### config.mk
export PLATFORM = ihp-sg13g2
export DESIGN_NAME = sid_bus_if_mc
export DESIGN_NICKNAME = d
export VERILOG_FILES = /design/src/rtl/sid_bus_if_mc.sv
export SDC_FILE = /design/constraint.sdc
export NUM_CORES = 1
export LEC_CHECK = 0
export BUFFER_PORTS_ARGS = -buffer_cell sg13g2_buf_2
export CAP_MARGIN = 5
export CORE_MARGIN = 18
export CORE_UTILIZATION = 65
export DETAILED_ROUTE_END_ITERATION = 10
export PLACE_DENSITY_LB_ADDON = 0.12
export SYNTH_ARGS = -nofsm -noshare
export SYNTH_HDL_FRONTEND = slang
export SYNTH_HIERARCHICAL = 1
export SYNTH_SLANG_ARGS = --single-unit
### constraint.sdc
create_clock -name clk -period 3.24 [get_ports clk]
set_input_delay 0.486 -clock clk [delete_from_list [all_inputs] [get_ports clk]]
set_output_delay 0.486 -clock clk [all_outputs]
set_load 0.05 [all_outputs]
### src/rtl/sid_bus_if_mc.sv
// Multi-chip-select 6510-style bus interface: pad sampling, debounce, PHI2 edge
// recovery, one-hot channel decode, write/read strobes and PHI2 loss detection.
module sid_bus_if_mc_db #(
    parameter int   W       = 1,
    parameter int   DB_LEN  = 4,
    parameter logic RST_ONE = 1'b0
) (
    input  logic         clk,
    input  logic         rst,
    input  logic [W-1:0] din_i,
    output logic [W-1:0] dout_o
);
    localparam logic [3:0] CNT_MAX = 4'(DB_LEN);
    localparam logic [3:0] CNT_RST = RST_ONE ? CNT_MAX : 4'd0;

    for (genvar g = 0; g < W; g++) begin : g_bit
        logic [3:0] cnt_q;
        logic [3:0] cnt_d;
        logic       out_q;
        logic       out_d;

        // Saturating counter with hysteresis: output only flips at the rails.
        always_comb begin
            cnt_d = cnt_q;
            out_d = out_q;
            if (din_i[g]) begin
                cnt_d = (cnt_q == CNT_MAX) ? cnt_q : cnt_q + 4'd1;
            end else begin
                cnt_d = (cnt_q == 4'd0) ? cnt_q : cnt_q - 4'd1;
            end
            if (cnt_d == CNT_MAX) begin
                out_d = 1'b1;
            end else if (cnt_d == 4'd0) begin
                out_d = 1'b0;
            end else begin
                out_d = out_q;
            end
        end

        always_ff @(posedge clk) begin
            if (rst) begin
                cnt_q <= CNT_RST;
                out_q <= RST_ONE;
            end else begin
                cnt_q <= cnt_d;
                out_q <= out_d;
            end
        end

        assign dout_o[g] = out_q;
    end
endmodule

module sid_bus_if_mc #(
    parameter int AW            = 5,
    parameter int NCS           = 2,
    parameter int DB_LEN        = 4,
    parameter int PHI2_RISE_LEN = 7,
    parameter int RD_EN         = 1,
    parameter int RD_LAT        = 1,
    parameter int HOLD_LEN      = 2,
    parameter int TO_W          = 8
) (
    input  logic            clk,
    input  logic            rst,
    input  logic [AW-1:0]   pad_a_i,
    input  logic [7:0]      pad_d_i,
    output logic [7:0]      pad_d_o,
    output logic            pad_d_oe,
    input  logic            pad_r_wn_i,
    input  logic [NCS-1:0]  pad_csn_i,
    input  logic            pad_phi2_i,
    output logic [AW-1:0]   bus_addr,
    output logic [NCS-1:0]  bus_cs,
    output logic [7:0]      bus_wdata,
    output logic            bus_we,
    output logic            bus_re,
    input  logic [7:0]      bus_rdata,
    output logic            clk_en,
    output logic            phi2_lost
);
    localparam logic [1:0] ST_LOW     = 2'd0;
    localparam logic [1:0] ST_RISING  = 2'd1;
    localparam logic [1:0] ST_HIGH    = 2'd2;
    localparam logic [3:0] RISE_LAST  = 4'(PHI2_RISE_LEN - 1);
    localparam logic [1:0] LAT_START  = 2'(RD_LAT);
    localparam logic [2:0] HOLD_START = (HOLD_LEN == 0) ? 3'd1 : 3'(HOLD_LEN);

    logic [AW-1:0]  a_in_q;
    logic [7:0]     d_in_q;
    logic           rwn_in_q;
    logic [NCS-1:0] csn_in_q;
    logic           phi2_in_q;

    logic [AW-1:0]  db_a_s;
    logic [7:0]     db_d_s;
    logic [0:0]     db_rwn_s;
    logic [NCS-1:0] db_csn_s;

    logic [1:0]      state_q, state_d;
    logic [3:0]      rcnt_q, rcnt_d;
    logic            rise_s, fall_s;
    logic [NCS-1:0]  sel_s;
    logic            any_s;
    logic            wr_go_s, rd_go_s;

    logic [AW-1:0]   addr_q, addr_d;
    logic [NCS-1:0]  cs_q, cs_d;
    logic [7:0]      wdata_q, wdata_d;
    logic            we_q, we_d, re_q, re_d, ce_q, ce_d;
    logic [7:0]      dout_q, dout_d;
    logic            oe_q, oe_d;
    logic [1:0]      lat_q, lat_d;
    logic [2:0]      hold_q, hold_d;
    logic [TO_W-1:0] to_q, to_d;
    logic            lost_q, lost_d;

    // Pad input register stage.
    always_ff @(posedge clk) begin
        if (rst) begin
            a_in_q    <= {AW{1'b0}};
            d_in_q    <= 8'h00;
            rwn_in_q  <= 1'b1;
            csn_in_q  <= {NCS{1'b1}};
            phi2_in_q <= 1'b0;
        end else begin
            a_in_q    <= pad_a_i;
            d_in_q    <= pad_d_i;
            rwn_in_q  <= pad_r_wn_i;
            csn_in_q  <= pad_csn_i;
            phi2_in_q <= pad_phi2_i;
        end
    end

    sid_bus_if_mc_db #(.W(AW),  .DB_LEN(DB_LEN), .RST_ONE(1'b0)) u_db_a
        (.clk(clk), .rst(rst), .din_i(a_in_q),   .dout_o(db_a_s));
    sid_bus_if_mc_db #(.W(8),   .DB_LEN(DB_LEN), .RST_ONE(1'b0)) u_db_d
        (.clk(clk), .rst(rst), .din_i(d_in_q),   .dout_o(db_d_s));
    sid_bus_if_mc_db #(.W(1),   .DB_LEN(DB_LEN), .RST_ONE(1'b1)) u_db_rwn
        (.clk(clk), .rst(rst), .din_i(rwn_in_q), .dout_o(db_rwn_s));
    sid_bus_if_mc_db #(.W(NCS), .DB_LEN(DB_LEN), .RST_ONE(1'b1)) u_db_csn
        (.clk(clk), .rst(rst), .din_i(csn_in_q), .dout_o(db_csn_s));

    // PHI2 edge recovery: a rise needs PHI2_RISE_LEN consecutive high samples.
    always_comb begin
        state_d = state_q;
        rcnt_d  = rcnt_q;
        rise_s  = 1'b0;
        fall_s  = 1'b0;
        case (state_q)
            ST_LOW, ST_RISING: begin
                if (phi2_in_q) begin
                    if (rcnt_q == RISE_LAST) begin
                        state_d = ST_HIGH;
                        rcnt_d  = 4'd0;
                        rise_s  = 1'b1;
                    end else begin
                        state_d = ST_RISING;
                        rcnt_d  = rcnt_q + 4'd1;
                    end
                end else begin
                    state_d = ST_LOW;
                    rcnt_d  = 4'd0;
                end
            end
            ST_HIGH: begin
                if (!phi2_in_q) begin
                    state_d = ST_LOW;
                    fall_s  = 1'b1;
                end else begin
                    state_d = ST_HIGH;
                end
            end
            default: begin
                state_d = ST_LOW;
                rcnt_d  = 4'd0;
            end
        endcase
    end

    // Lowest-index active chip select wins.
    always_comb begin
        sel_s = {NCS{1'b0}};
        any_s = 1'b0;
        for (int i = 0; i < NCS; i++) begin
            if (!db_csn_s[i] && !any_s) begin
                sel_s[i] = 1'b1;
                any_s    = 1'b1;
            end else begin
                sel_s[i] = 1'b0;
            end
        end
    end

    assign wr_go_s = fall_s & ~db_rwn_s[0] & any_s;
    assign rd_go_s = (RD_EN != 0) & rise_s & db_rwn_s[0] & any_s;

    // Access strobes, read-data drive window and PHI2 timeout.
    always_comb begin
        addr_d  = addr_q;
        cs_d    = cs_q;
        wdata_d = wdata_q;
        we_d    = 1'b0;
        re_d    = 1'b0;
        ce_d    = fall_s;
        dout_d  = dout_q;
        oe_d    = oe_q;
        lat_d   = lat_q;
        hold_d  = hold_q;

        if (wr_go_s) begin
            addr_d  = db_a_s;
            cs_d    = sel_s;
            wdata_d = db_d_s;
            we_d    = 1'b1;
        end else begin
            we_d    = 1'b0;
        end

        if (rd_go_s) begin
            addr_d = db_a_s;
            cs_d   = sel_s;
            re_d   = 1'b1;
            lat_d  = LAT_START;
        end else if (lat_q != 2'd0) begin
            lat_d = lat_q - 2'd1;
            if (lat_q == 2'd1) begin
                dout_d = bus_rdata;
                oe_d   = 1'b1;
            end else begin
                oe_d   = oe_q;
            end
        end else begin
            lat_d = lat_q;
        end

        // Hold window opens on the fall and closes the drive when it expires.
        if (rd_go_s) begin
            hold_d = 3'd0;
        end else if (fall_s && (oe_q || (lat_q != 2'd0))) begin
            hold_d = HOLD_START;
        end else if (hold_q != 3'd0) begin
            hold_d = hold_q - 3'd1;
            if (hold_q == 3'd1) begin
                oe_d = 1'b0;
            end else begin
                oe_d = oe_d;
            end
        end else begin
            hold_d = hold_q;
        end

        if (!db_rwn_s[0]) begin
            oe_d = 1'b0;
        end else begin
            oe_d = oe_d;
        end

        if (fall_s) begin
            to_d = {TO_W{1'b0}};
        end else if (&to_q) begin
            to_d = to_q;
        end else begin
            to_d = to_q + TO_W'(1);
        end
        lost_d = &to_d;
    end

    // State and output registers.
    always_ff @(posedge clk) begin
        if (rst) begin
            state_q <= ST_LOW;
            rcnt_q  <= 4'd0;
            addr_q  <= {AW{1'b0}};
            cs_q    <= {NCS{1'b0}};
            wdata_q <= 8'h00;
            we_q    <= 1'b0;
            re_q    <= 1'b0;
            ce_q    <= 1'b0;
            dout_q  <= 8'h00;
            oe_q    <= 1'b0;
            lat_q   <= 2'd0;
            hold_q  <= 3'd0;
            to_q    <= {TO_W{1'b0}};
            lost_q  <= 1'b0;
        end else begin
            state_q <= state_d;
            rcnt_q  <= rcnt_d;
            addr_q  <= addr_d;
            cs_q    <= cs_d;
            wdata_q <= wdata_d;
            we_q    <= we_d;
            re_q    <= re_d;
            ce_q    <= ce_d;
            dout_q  <= dout_d;
            oe_q    <= oe_d;
            lat_q   <= lat_d;
            hold_q  <= hold_d;
            to_q    <= to_d;
            lost_q  <= lost_d;
        end
    end

    assign bus_addr  = addr_q;
    assign bus_cs    = cs_q;
    assign bus_wdata = wdata_q;
    assign bus_we    = we_q;
    assign bus_re    = re_q;
    assign clk_en    = ce_q;
    assign pad_d_o   = dout_q;
    assign pad_d_oe  = oe_q;
    assign phi2_lost = lost_q;
endmodule

==> results of run 1 <==
## placed cells by master, fill, tap and decap left out
cell	Yosys	routed
a221oi_1	36	36
or2_1	10	10
nand3b_1	18	18
buf_1	30	87
tiehi	5	144
mux2_2	4	4
a21o_1	11	11
nand3_1	23	23
xor2_1	4	4
a21oi_2	2	2
xnor2_1	19	19
a21oi_1	82	82
nor4_1	27	27
o21ai_1	51	51
buf_2	14	54
and2_2	1	1
buf_8	33	33
inv_1	25	41
nand2b_1	45	45
and4_1	6	6
nor2b_1	84	84
buf_16	1	16
mux2_1	28	28
nor2_1	81	81
and4_2	1	1
and2_1	23	23
or3_1	4	4
nor3_1	42	42
nand2_1	29	29
nor4_2	2	2
dfrbpq_1	144	144
nor2b_2	7	7
and3_1	2	2
a22oi_1	17	17
or2_2	2	2
nand4_1	7	7
## where the power goes
group | switching [mW] | internal, mW
Clock | 0.627 | 1.48
Combinational | 0.156 | 0.123
Sequential | 0.0451 | 2.48
## final timing paths
path / startpoint / slack [ns] / cells past startpoint / endpoint
setup / recovery: state_q[1]$_SDFF_PP0_ / 1.78 / 6 / bus_wdata[1]$_SDFFE_PP0P_
hold / removal: pad_a_i[0] / 0.26 / 2 / a_in_q[0]$_SDFF_PP0_
setup reg to reg: state_q[1]$_SDFF_PP0_ / 1.78 / 6 / bus_wdata[1]$_SDFFE_PP0P_
hold reg to reg: u_db_csn/g_bit[1].cnt_q[0]$_SDFF_PP0_ / 0.29 / 1 / u_db_csn/g_bit[1].cnt_q[0]$_SDFF_PP0_
## cell families (layout without fill, tap and decap cells)
group | Yosys count | in the layout | synth area share, %
buffers and inverters | 119 | 231 | 9.96
other | 5 | 144 | 0.235
AND/OR/NAND/NOR | 414 | 414 | 24.6
XOR/XNOR | 23 | 23 | 2.16
multiplexers | 32 | 32 | 3.81
flip-flops | 144 | 144 | 45.7
AO/OA/AOI/OAI | 199 | 199 | 13.5
## worst max-delay path: stages (launching register included)
cell	delay, ns
dfrbpq_1	0.21
nand2b_1	0.18
nor4_2	0.35
buf_1	0.23
buf_1	0.18
nand2b_1	0.11
a21oi_1	0.07
## cell type report
type | instances | share of cell area [%]
inverter | 25 | 0.766
clock buffer | 49 | 8.47
clock inverter | 16 | 0.491
sequential | 144 | 39.7
timing repair buffer | 141 | 6.32
tie | 144 | 5.89
multi-input combinational | 668 | 38.3
## metal layers
layer | vias to the layer above | wire (um) | track usage [%]
Metal1 | 3702 | - | -
Metal2 | 2916 | 13600 | 24.0
Metal3 | 151 | 8900 | 12.2
Metal4 | 2 | 636 | 0
Metal5 | - | 0 | 0
## metrics by stage
| stage | power (mW) | hold WS (ns) | cells | cell area, sq um | setup slack [ns] |
|---|---|---|---|---|---|
| 2_1_floorplan | 2.80 | 0.269 | 1075 | 16400 | 2.11 |
| 3_3_place_gp | 2.80 | 0.281 | 1122 | 16200 | 1.60 |
| 3_5_place_dp | 2.81 | 0.288 | 1122 | 16200 | 1.56 |
| 4_1_cts | 4.93 | 0.243 | 1187 | 17800 | 1.77 |
| 5_1_grt | 5.07 | 0.222 | 1187 | 17800 | 1.67 |
| 6_report | 4.90 | 0.265 | 1187 | 17800 | 1.78 |
## state kept, by name, summed over array words and instances, names as in the netlist, 2 cells and up
name / count
bus_addr: 5
u_db_a/g_bit.out_q: 5
u_db_a/g_bit.cnt_q: 20
u_db_csn/g_bit.out_q: 2
csn_in_q: 2
u_db_csn/g_bit.cnt_q: 8
state_q: 2
u_db_rwn/g_bit.cnt_q: 4
to_q: 8
u_db_d/g_bit.out_q: 8
rcnt_q: 4
bus_cs: 2
pad_d_o: 8
a_in_q: 5
hold_q: 3
lat_q: 2
d_in_q: 8
u_db_d/g_bit.cnt_q: 32
bus_wdata: 8
==> results.json, run 1 <==
{
  "cts_buffers": 49,
  "ys.flop_type": "dfrbpq_1",
  "wl_per_cell_um": 19.5,
  "grt_pass1_wl_um": 38500,
  "period_needed_ns": 1.46,
  "die_w_um": 190,
  "ant_nets": 0,
  "status": "finished, violations left",
  "arrival_ns": 1.70,
  "cts_setup_buffers": 0,
  "htreeDepth": 5,
  "skew_ns": 0.0134,
  "cts_root_buf": "buf_8",
  "ys_ff_latch": 144,
  "via_per_inst": 5.70,
  "final_util_pct": 76.4,
  "ys_seq_area_share_pct": 45.7,
  "grtUsageTotal_pct": 8.72,
  "synth_area_leaders": "dfrbpq_1, buf_8, nor2b_1, a21oi_1, nor2_1",
  "n_antenna_cell": 0,
  "report.final.slew_viol_count": 0,
  "cts_tree": "built",
  "synthTopCellsByCount": "dfrbpq_1, nor2b_1, a21oi_1",
  "crit_required_ns": 3.48,
  "clock.fmax_mhz": 686,
  "rsz0062_at_grt": "false",
  "dr_total_vias": 6771,
  "cts_resized": 0,
  "placementRows": 40,
  "p_per_area_nw_per_um2": 276,
  "multi_input_area_sq_um": 6810,
  "grt.overflow.total": 0,
  "area_growth_pct": 15.0,
  "seqCellArea_sq_um": 7050,
  "die_area_sq_um": 36100,
  "failed_checks": "fanout limit",
  "hold_viol": 0,
  "core_area_sq_um": 23200,
  "antenna_found_initial": 0,
  "crit_path_end_kind": "register",
  "hold_buffers": 0,
  "syn-cell-area_sq_um": 15400,
  "drc": 0,
  "drt-total-wl_um": 23100,
  "fill_cells": 1040,
  "crit_type": "reg -> reg",
  "drt-initial-drc-count": 317,
  "grt_pass1_vias": 6692,
  "yosysUniqueCellTypes": 37,
  "syn_area_per_cell_sq_um": 16.5,
  "initial_utilization_pct": 66.5,
  "clock_sinks": 144,
  "cap_violations": 0,
  "fin_setup_tns_ns": 0,
  "crit_path_max_fanout": 8,
  "worstMarginPinSlew_ns": 0.357,
  "gp_congestion": 0.482,
  "synth_warnings": 7,
  "setup_viol": 0,
  "yosysTopAreaCell": "dfrbpq_1",
  "drv_fanout": 1,
  "synth_cells": 936,
  "nets": 1200,
  "vdd_drop_max_v": 0.00665,
  "io_buffer_count": 54,
  "yosysTopAreaCellShare_pct": 45.7,
  "p_leak_nw": 447,
  "cp-start-kind": "register",
  "firstDrtPassIters": 5,
  "fin_crit_sh_pct": 45.0,
  "ios": 55,
  "hold_class": "in -> reg",
  "insertion_delay_ns": 0.37,
  "yosysMostFrequentCell": "dfrbpq_1",
  "relSlewSlack_pct": 85.7,
  "die_y_um": 190,
  "cts_buffer_depth": 3,
  "grt_max_degree": 17,
  "clk_pin_slew_worst_paths_ns": 0.02,
  "nWellTaps": 0,
  "dp.final_hpwl_um": 16500,
  "drive_gt1_share_pct": 10.3
}
Note: power is estimated with default switching activity, not from simulation.
==> run 2, diff against run 1 <==
Settings changed: CORE_UTILIZATION 65 to 61.
Clock period 3.24 ns to 1.4 ns, I/O delays scaled along.
==> run 2 against run 1 <==
The run still ends with fanout limit unresolved. Critical path depth decreased by 1. First-iteration DRC count increased by 16%. Sequential share of layout area decreased by 0.70 points. Non-clock buffer count increased by 20. Final cell count increased by 1.7%. Clock skew decreased by 0.0076 ns. Final area increased by 1.8%. Die area increased by 5.3%. Clock-buffer cell count unchanged. Worst hold slack got worse by 0.24 ns. Setup slack got worse by 1.6 ns. Largest cell class unchanged.
==> results.json, run 2 (synthesized netlist as in run 1, its figures left out) <==
{
  "dp.final_hpwl_um": 16300,
  "rsz0062_at_grt": "false",
  "cts_buffer_depth": 3,
  "cts_buffers": 49,
  "n_antenna_cell": 0,
  "cp-start-kind": "register",
  "drv_fanout": 1,
  "crit_path_end_kind": "register",
  "nWellTaps": 0,
  "final_util_pct": 73.6,
  "core_area_sq_um": 24500,
  "cap_violations": 0,
  "report.final.slew_viol_count": 0,
  "p_leak_nw": 517,
  "dr_total_vias": 6833,
  "fin_setup_tns_ns": 0,
  "grt.overflow.total": 0,
  "nets": 1220,
  "grtUsageTotal_pct": 8.19,
  "firstDrtPassIters": 4,
  "clk_pin_slew_worst_paths_ns": 0.03,
  "cts_tree": "built",
  "hold_class": "in -> reg",
  "wl_per_cell_um": 19.3,
  "via_per_inst": 5.66,
  "crit_end": "pad_d_oe$_SDFF_PP0_",
  "cts_setup_buffers": 0,
  "hold_viol": 0,
  "drive_gt1_share_pct": 10.7,
  "vdd_drop_max_v": 0.0296,
  "initial_utilization_pct": 62.9,
  "crit_type": "reg -> reg",
  "drt-total-wl_um": 23300,
  "grt_pass1_wl_um": 38800,
  "r2r_cells": 5,
  "arrival_ns": 1.47,
  "place_area_sq_um": 16200,
  "critPathLaunch": "rcnt_q[1]$_SDFFE_PP0N_",
  "insertion_delay_ns": 0.37,
  "setup_viol": 0,
  "status": "finished, violations left",
  "grt_pass1_vias": 6717,
  "cts_root_buf": "buf_8",
  "clock.fmax_mhz": 802,
  "crit_path_max_fanout": 5,
  "seqCellArea_sq_um": 7050,
  "ios": 55,
  "die_area_sq_um": 38000,
  "htreeDepth": 5,
  "gp_congestion": 0.478,
  "cts_resized": 0,
  "mostFrequentLayoutCells": "dfrbpq_1, tiehi, nor2b_1, buf_1, a21oi_1",
  "period_needed_ns": 1.25,
  "r2r_slack_ns": 0.15,
  "top_regs": "u_db_d/g_bit.cnt_q (32), u_db_a/g_bit.cnt_q (20)",
  "largest_register": "u_db_d/g_bit.cnt_q",
  "crit_required_ns": 1.63,
  "ant_nets": 0,
  "antenna_found_initial": 0,
  "skew_ns": 0.00577,
  "placementRows": 41,
  "rr_endpoint": "pad_d_oe$_SDFF_PP0_",
  "fin_crit_sh_pct": 89.0,
  "area_growth_pct": 17.1,
  "drt-initial-drc-count": 369,
  "multi_input_area_sq_um": 6810,
  "total_power_mw": 11.4,
  "fill_cells": 1108,
  "drc": 0,
  "die_w_um": 195,
  "relSlewSlack_pct": 87.8,
  "worstMarginPinSlew_ns": 0.305,
  "fin_area_sq_um": 18100,
  "io_buffer_count": 54,
  "grt_max_degree": 17,
  "die_y_um": 195,
  "p_per_area_nw_per_um2": 632,
  "failed_checks": "fanout limit",
  "largest_register_ffs": 32,
  "r2r_start": "rcnt_q[1]$_SDFFE_PP0N_",
  "clock_sinks": 144
}
[run 2: worst min-delay path by stage]
| stage | startpoint | end | slack [ns] | depth (start not counted) |
|---|---|---|---|---|
| after floorplan | rst | u_db_rwn/g_bit[0].cnt_q[1]$_SDFF_PP0_ | 0.27 | 1 |
| after global placement | hold_q[2]$_SDFFE_PP0P_ | hold_q[2]$_SDFFE_PP0P_ | 0.29 | 1 |
| after detailed placement | hold_q[2]$_SDFFE_PP0P_ | hold_q[2]$_SDFFE_PP0P_ | 0.29 | 1 |
| after CTS | pad_csn_i[0] | csn_in_q[0]$_SDFF_PP1_ | 0.005 | 2 |
| after global routing | pad_phi2_i | phi2_in_q$_SDFF_PP0_ | 0.006 | 2 |
| final | pad_phi2_i | phi2_in_q$_SDFF_PP0_ | 0.02 | 2 |
[run 2: where the power goes]
group	switching [mW]	total, mW	internal, mW
Combinational	0.358	0.671	0.312
Clock	1.48	4.90	3.42
Sequential	0.111	5.84	5.73
Total	1.95	11.4	9.46
[run 2: timing repair]
action / CTS / global route
hold endpoints to repair: 15 / 1
setup endpoints to repair: 0 / 0
hold buffers: 15 / 1
[run 2: cell type report]
cell class                 instances  area share (%)
clock buffer                      49            8.32
timing repair buffer             161            7.96
inverter                          25           0.753
tie                              144            5.78
sequential                       144            39.0
multi-input combinational        668            37.7
clock inverter                    16           0.482
[run 2: per-stage QoR]
| step | instances | hold slack, ns | worst slack [ns] |
|---|---|---|---|
| final | 1207 | 0.0217 | 0.154 |
| after global routing | 1207 | 0.00621 | 0.0401 |
| after CTS | 1206 | 0.00520 | 0.166 |
| after detailed placement | 1126 | 0.288 | 0.173 |
| after global placement | 1126 | 0.286 | 0.227 |
| after floorplan | 1075 | 0.266 | 0.268 |
[run 2: routing by layer]
metal,global-route usage [%],wire [um],up-vias
Metal5,0,0,-
Metal2,22.8,13800,2979
Metal3,11.3,9110,114
Metal4,0.0231,412,0
Metal1,-,-,3740
[run 2: worst max-delay path: stages (launching register included)]
cell and delay [ns]:
dfrbpq_1 0.22, nand3b_1 0.21, nor4_2 0.25, buf_1 0.16
nand2_1 0.11, a221oi_1 0.16
==> run 3, diff against run 2 <==
Settings changed: ABC_AREA from default to 1, CORE_UTILIZATION 61 to 60.
==> run 3 against run 2 <==
The run still ends with fanout limit unresolved. Non-clock buffer count fell by 64. Via count down 6.0%. Clock power hardly changed. Final area shrank 4.3%. Largest power group unchanged.
==> results.json, run 3 <==
{
  "grtUsageTotal_pct": 8.22,
  "ys_ff_latch": 144,
  "clk_pin_slew_worst_paths_ns": 0.03,
  "n_antenna_cell": 0,
  "arrival_ns": 1.46,
  "die_area_sq_um": 35600,
  "synth_compound_area_share_pct": 8.47,
  "yosysTopAreaCell": "dfrbpq_1",
  "fin_setup_tns_ns": 0,
  "worstMarginPinSlew_ns": 0.182,
  "grt.overflow.total": 0,
  "yosysTopAreaCellShare_pct": 50.4,
  "rsz0062_at_grt": "false",
  "crit_required_ns": 1.63,
  "top_regs": "u_db_d/g_bit.cnt_q (32), u_db_a/g_bit.cnt_q (20)",
  "crit_type": "reg -> reg",
  "drive_gt1_share_pct": 15.8,
  "synth_comb_area_leader": "simple AND/OR/NAND/NOR gates",
  "hold_class": "in -> reg",
  "mostFrequentLayoutCells": "dfrbpq_1, tiehi, nand2_1",
  "synth_simple_gate_area_share_pct": 31.6,
  "ys.flop_type": "dfrbpq_1",
  "clock_sinks": 144,
  "synth_warnings": 7,
  "status": "finished, violations left",
  "grt_max_degree": 17,
  "htreeDepth": 5,
  "relSlewSlack_pct": 92.7,
  "firstDrtPassIters": 5,
  "dr_total_vias": 6423,
  "cts_buffers": 49,
  "insertion_delay_ns": 0.37,
  "wl_per_cell_um": 17.6,
  "drt-initial-drc-count": 331,
  "grt_pass1_wl_um": 35800,
  "failed_checks": "fanout limit",
  "nWellTaps": 0,
  "report.final.slew_viol_count": 0,
  "p_per_area_nw_per_um2": 854,
  "cap_violations": 0,
  "largest_register": "u_db_d/g_bit.cnt_q",
  "antenna_found_initial": 0,
  "cts_setup_buffers": 0,
  "gp_congestion": 0.470,
  "synthTopCellsByCount": "dfrbpq_1, nand2_1, nand3_1",
  "setup_viol": 0,
  "ys_seq_area_share_pct": 50.4,
  "dp.final_hpwl_um": 15600,
  "fin_crit_sh_pct": 87.6,
  "drc": 0,
  "placementRows": 40,
  "nets": 1230,
  "synth_cells": 947,
  "vdd_drop_max_v": 0.0164,
  "yosysMostFrequentCell": "dfrbpq_1",
  "die_w_um": 189,
  "cts_buffer_depth": 3,
  "total_power_mw": 14.8,
  "largest_register_ffs": 32,
  "cts_root_buf": "buf_8",
  "area_growth_pct": 23.6,
  "ios": 55,
  "syn-cell-area_sq_um": 14000,
  "period_needed_ns": 1.23,
  "cp-start-kind": "register",
  "initial_utilization_pct": 60.8,
  "clock.fmax_mhz": 815,
  "hold_viol": 0,
  "r2r_slack_ns": 0.17,
  "synthMuxAreaShare_pct": 0,
  "io_buffer_count": 54,
  "ant_nets": 0,
  "crit_path_end_kind": "register",
  "cts_tree": "built",
  "synth_area_leaders": "dfrbpq_1, nand3_1, nand2_1, a21oi_1, nor2_1",
  "synth_xor_area_share_pct": 3.22,
  "p_leak_nw": 468,
  "yosysUniqueCellTypes": 32,
  "via_per_inst": 5.28,
  "syn_area_per_cell_sq_um": 14.8,
  "core_area_sq_um": 23000,
  "grt_pass1_vias": 6416,
  "skew_ns": 0.00581,
  "drv_fanout": 1,
  "die_y_um": 189,
  "drt-total-wl_um": 21400,
  "crit_path_max_fanout": 7
}
## run 3: repair_timing
item | in CTS | in global routing
resized for setup | 0 | 1
hold endpoints to repair | 15 | 0
endpoints found under the setup margin | 0 | 1
hold buffers | 15 | 0
## run 3: worst max-delay path, stage by stage (launching register included)
cell and delay, ns:
dfrbpq_1 0.19, inv_1 0.04, nor2_2 0.13, nand2_2 0.09, inv_1 0.06, nand3_1 0.11
buf_2 0.14, buf_1 0.12, o21ai_1 0.14, a21oi_1 0.07
## run 3: power breakdown
part           total [mW]  switching, mW  internal (mW)
clock                4.88           1.46           3.42
combinational        3.01           1.68           1.33
sequential           6.88          0.455           6.42
## run 3: cells by family after synthesis
group                     Yosys count
and+or+nand+nor                   505
AOI/OAI and AO/OA                 127
DFF                               144
other                               5
xor gates and xnor gates           31
buffers and inverters             135
## run 3: path summary, 6_finish.rpt
path                             startpoint                   endpoint  depth (start not counted)
setup / recovery      state_q[1]$_SDFF_PP0_  bus_wdata[4]$_SDFFE_PP0P_                          9
hold / removal                   pad_phi2_i       phi2_in_q$_SDFF_PP0_                          2
setup reg to reg      state_q[1]$_SDFF_PP0_  bus_wdata[4]$_SDFFE_PP0P_                          9
hold reg to reg   bus_wdata[7]$_SDFFE_PP0P_  bus_wdata[7]$_SDFFE_PP0P_                          2
## run 3: stage by stage
step	worst slack, ns	instances	hold slack (ns)	instance area (sq um)	util [%]
floorplan	0.399	1086	0.261	15000	-
global placement	0.246	1137	0.277	15500	67.2
detailed placement	0.162	1137	0.280	15500	67.2
CTS	0.137	1217	0.00517	17300	75.1
global route	0.00333	1217	0.00783	17300	75.2
finish	0.173	1217	0.0139	17300	75.2
## run 3: routing by layer
metal	part of all wire (%)	track usage, %	wire [um]
Metal2	57	21.9	12300
Metal3	40	12.1	8680
Metal4	2.3	0	491
Metal5	0	0	0
## run 3: cell type report
type                       count  area (sq um)
clock buffer                  49          1500
multi-input combinational    663          6050
timing repair buffer          97           960
clock inverter                16          87.1
inverter                     104           591
sequential                   144          7050
tie                          144          1050
fill                        1034          5720
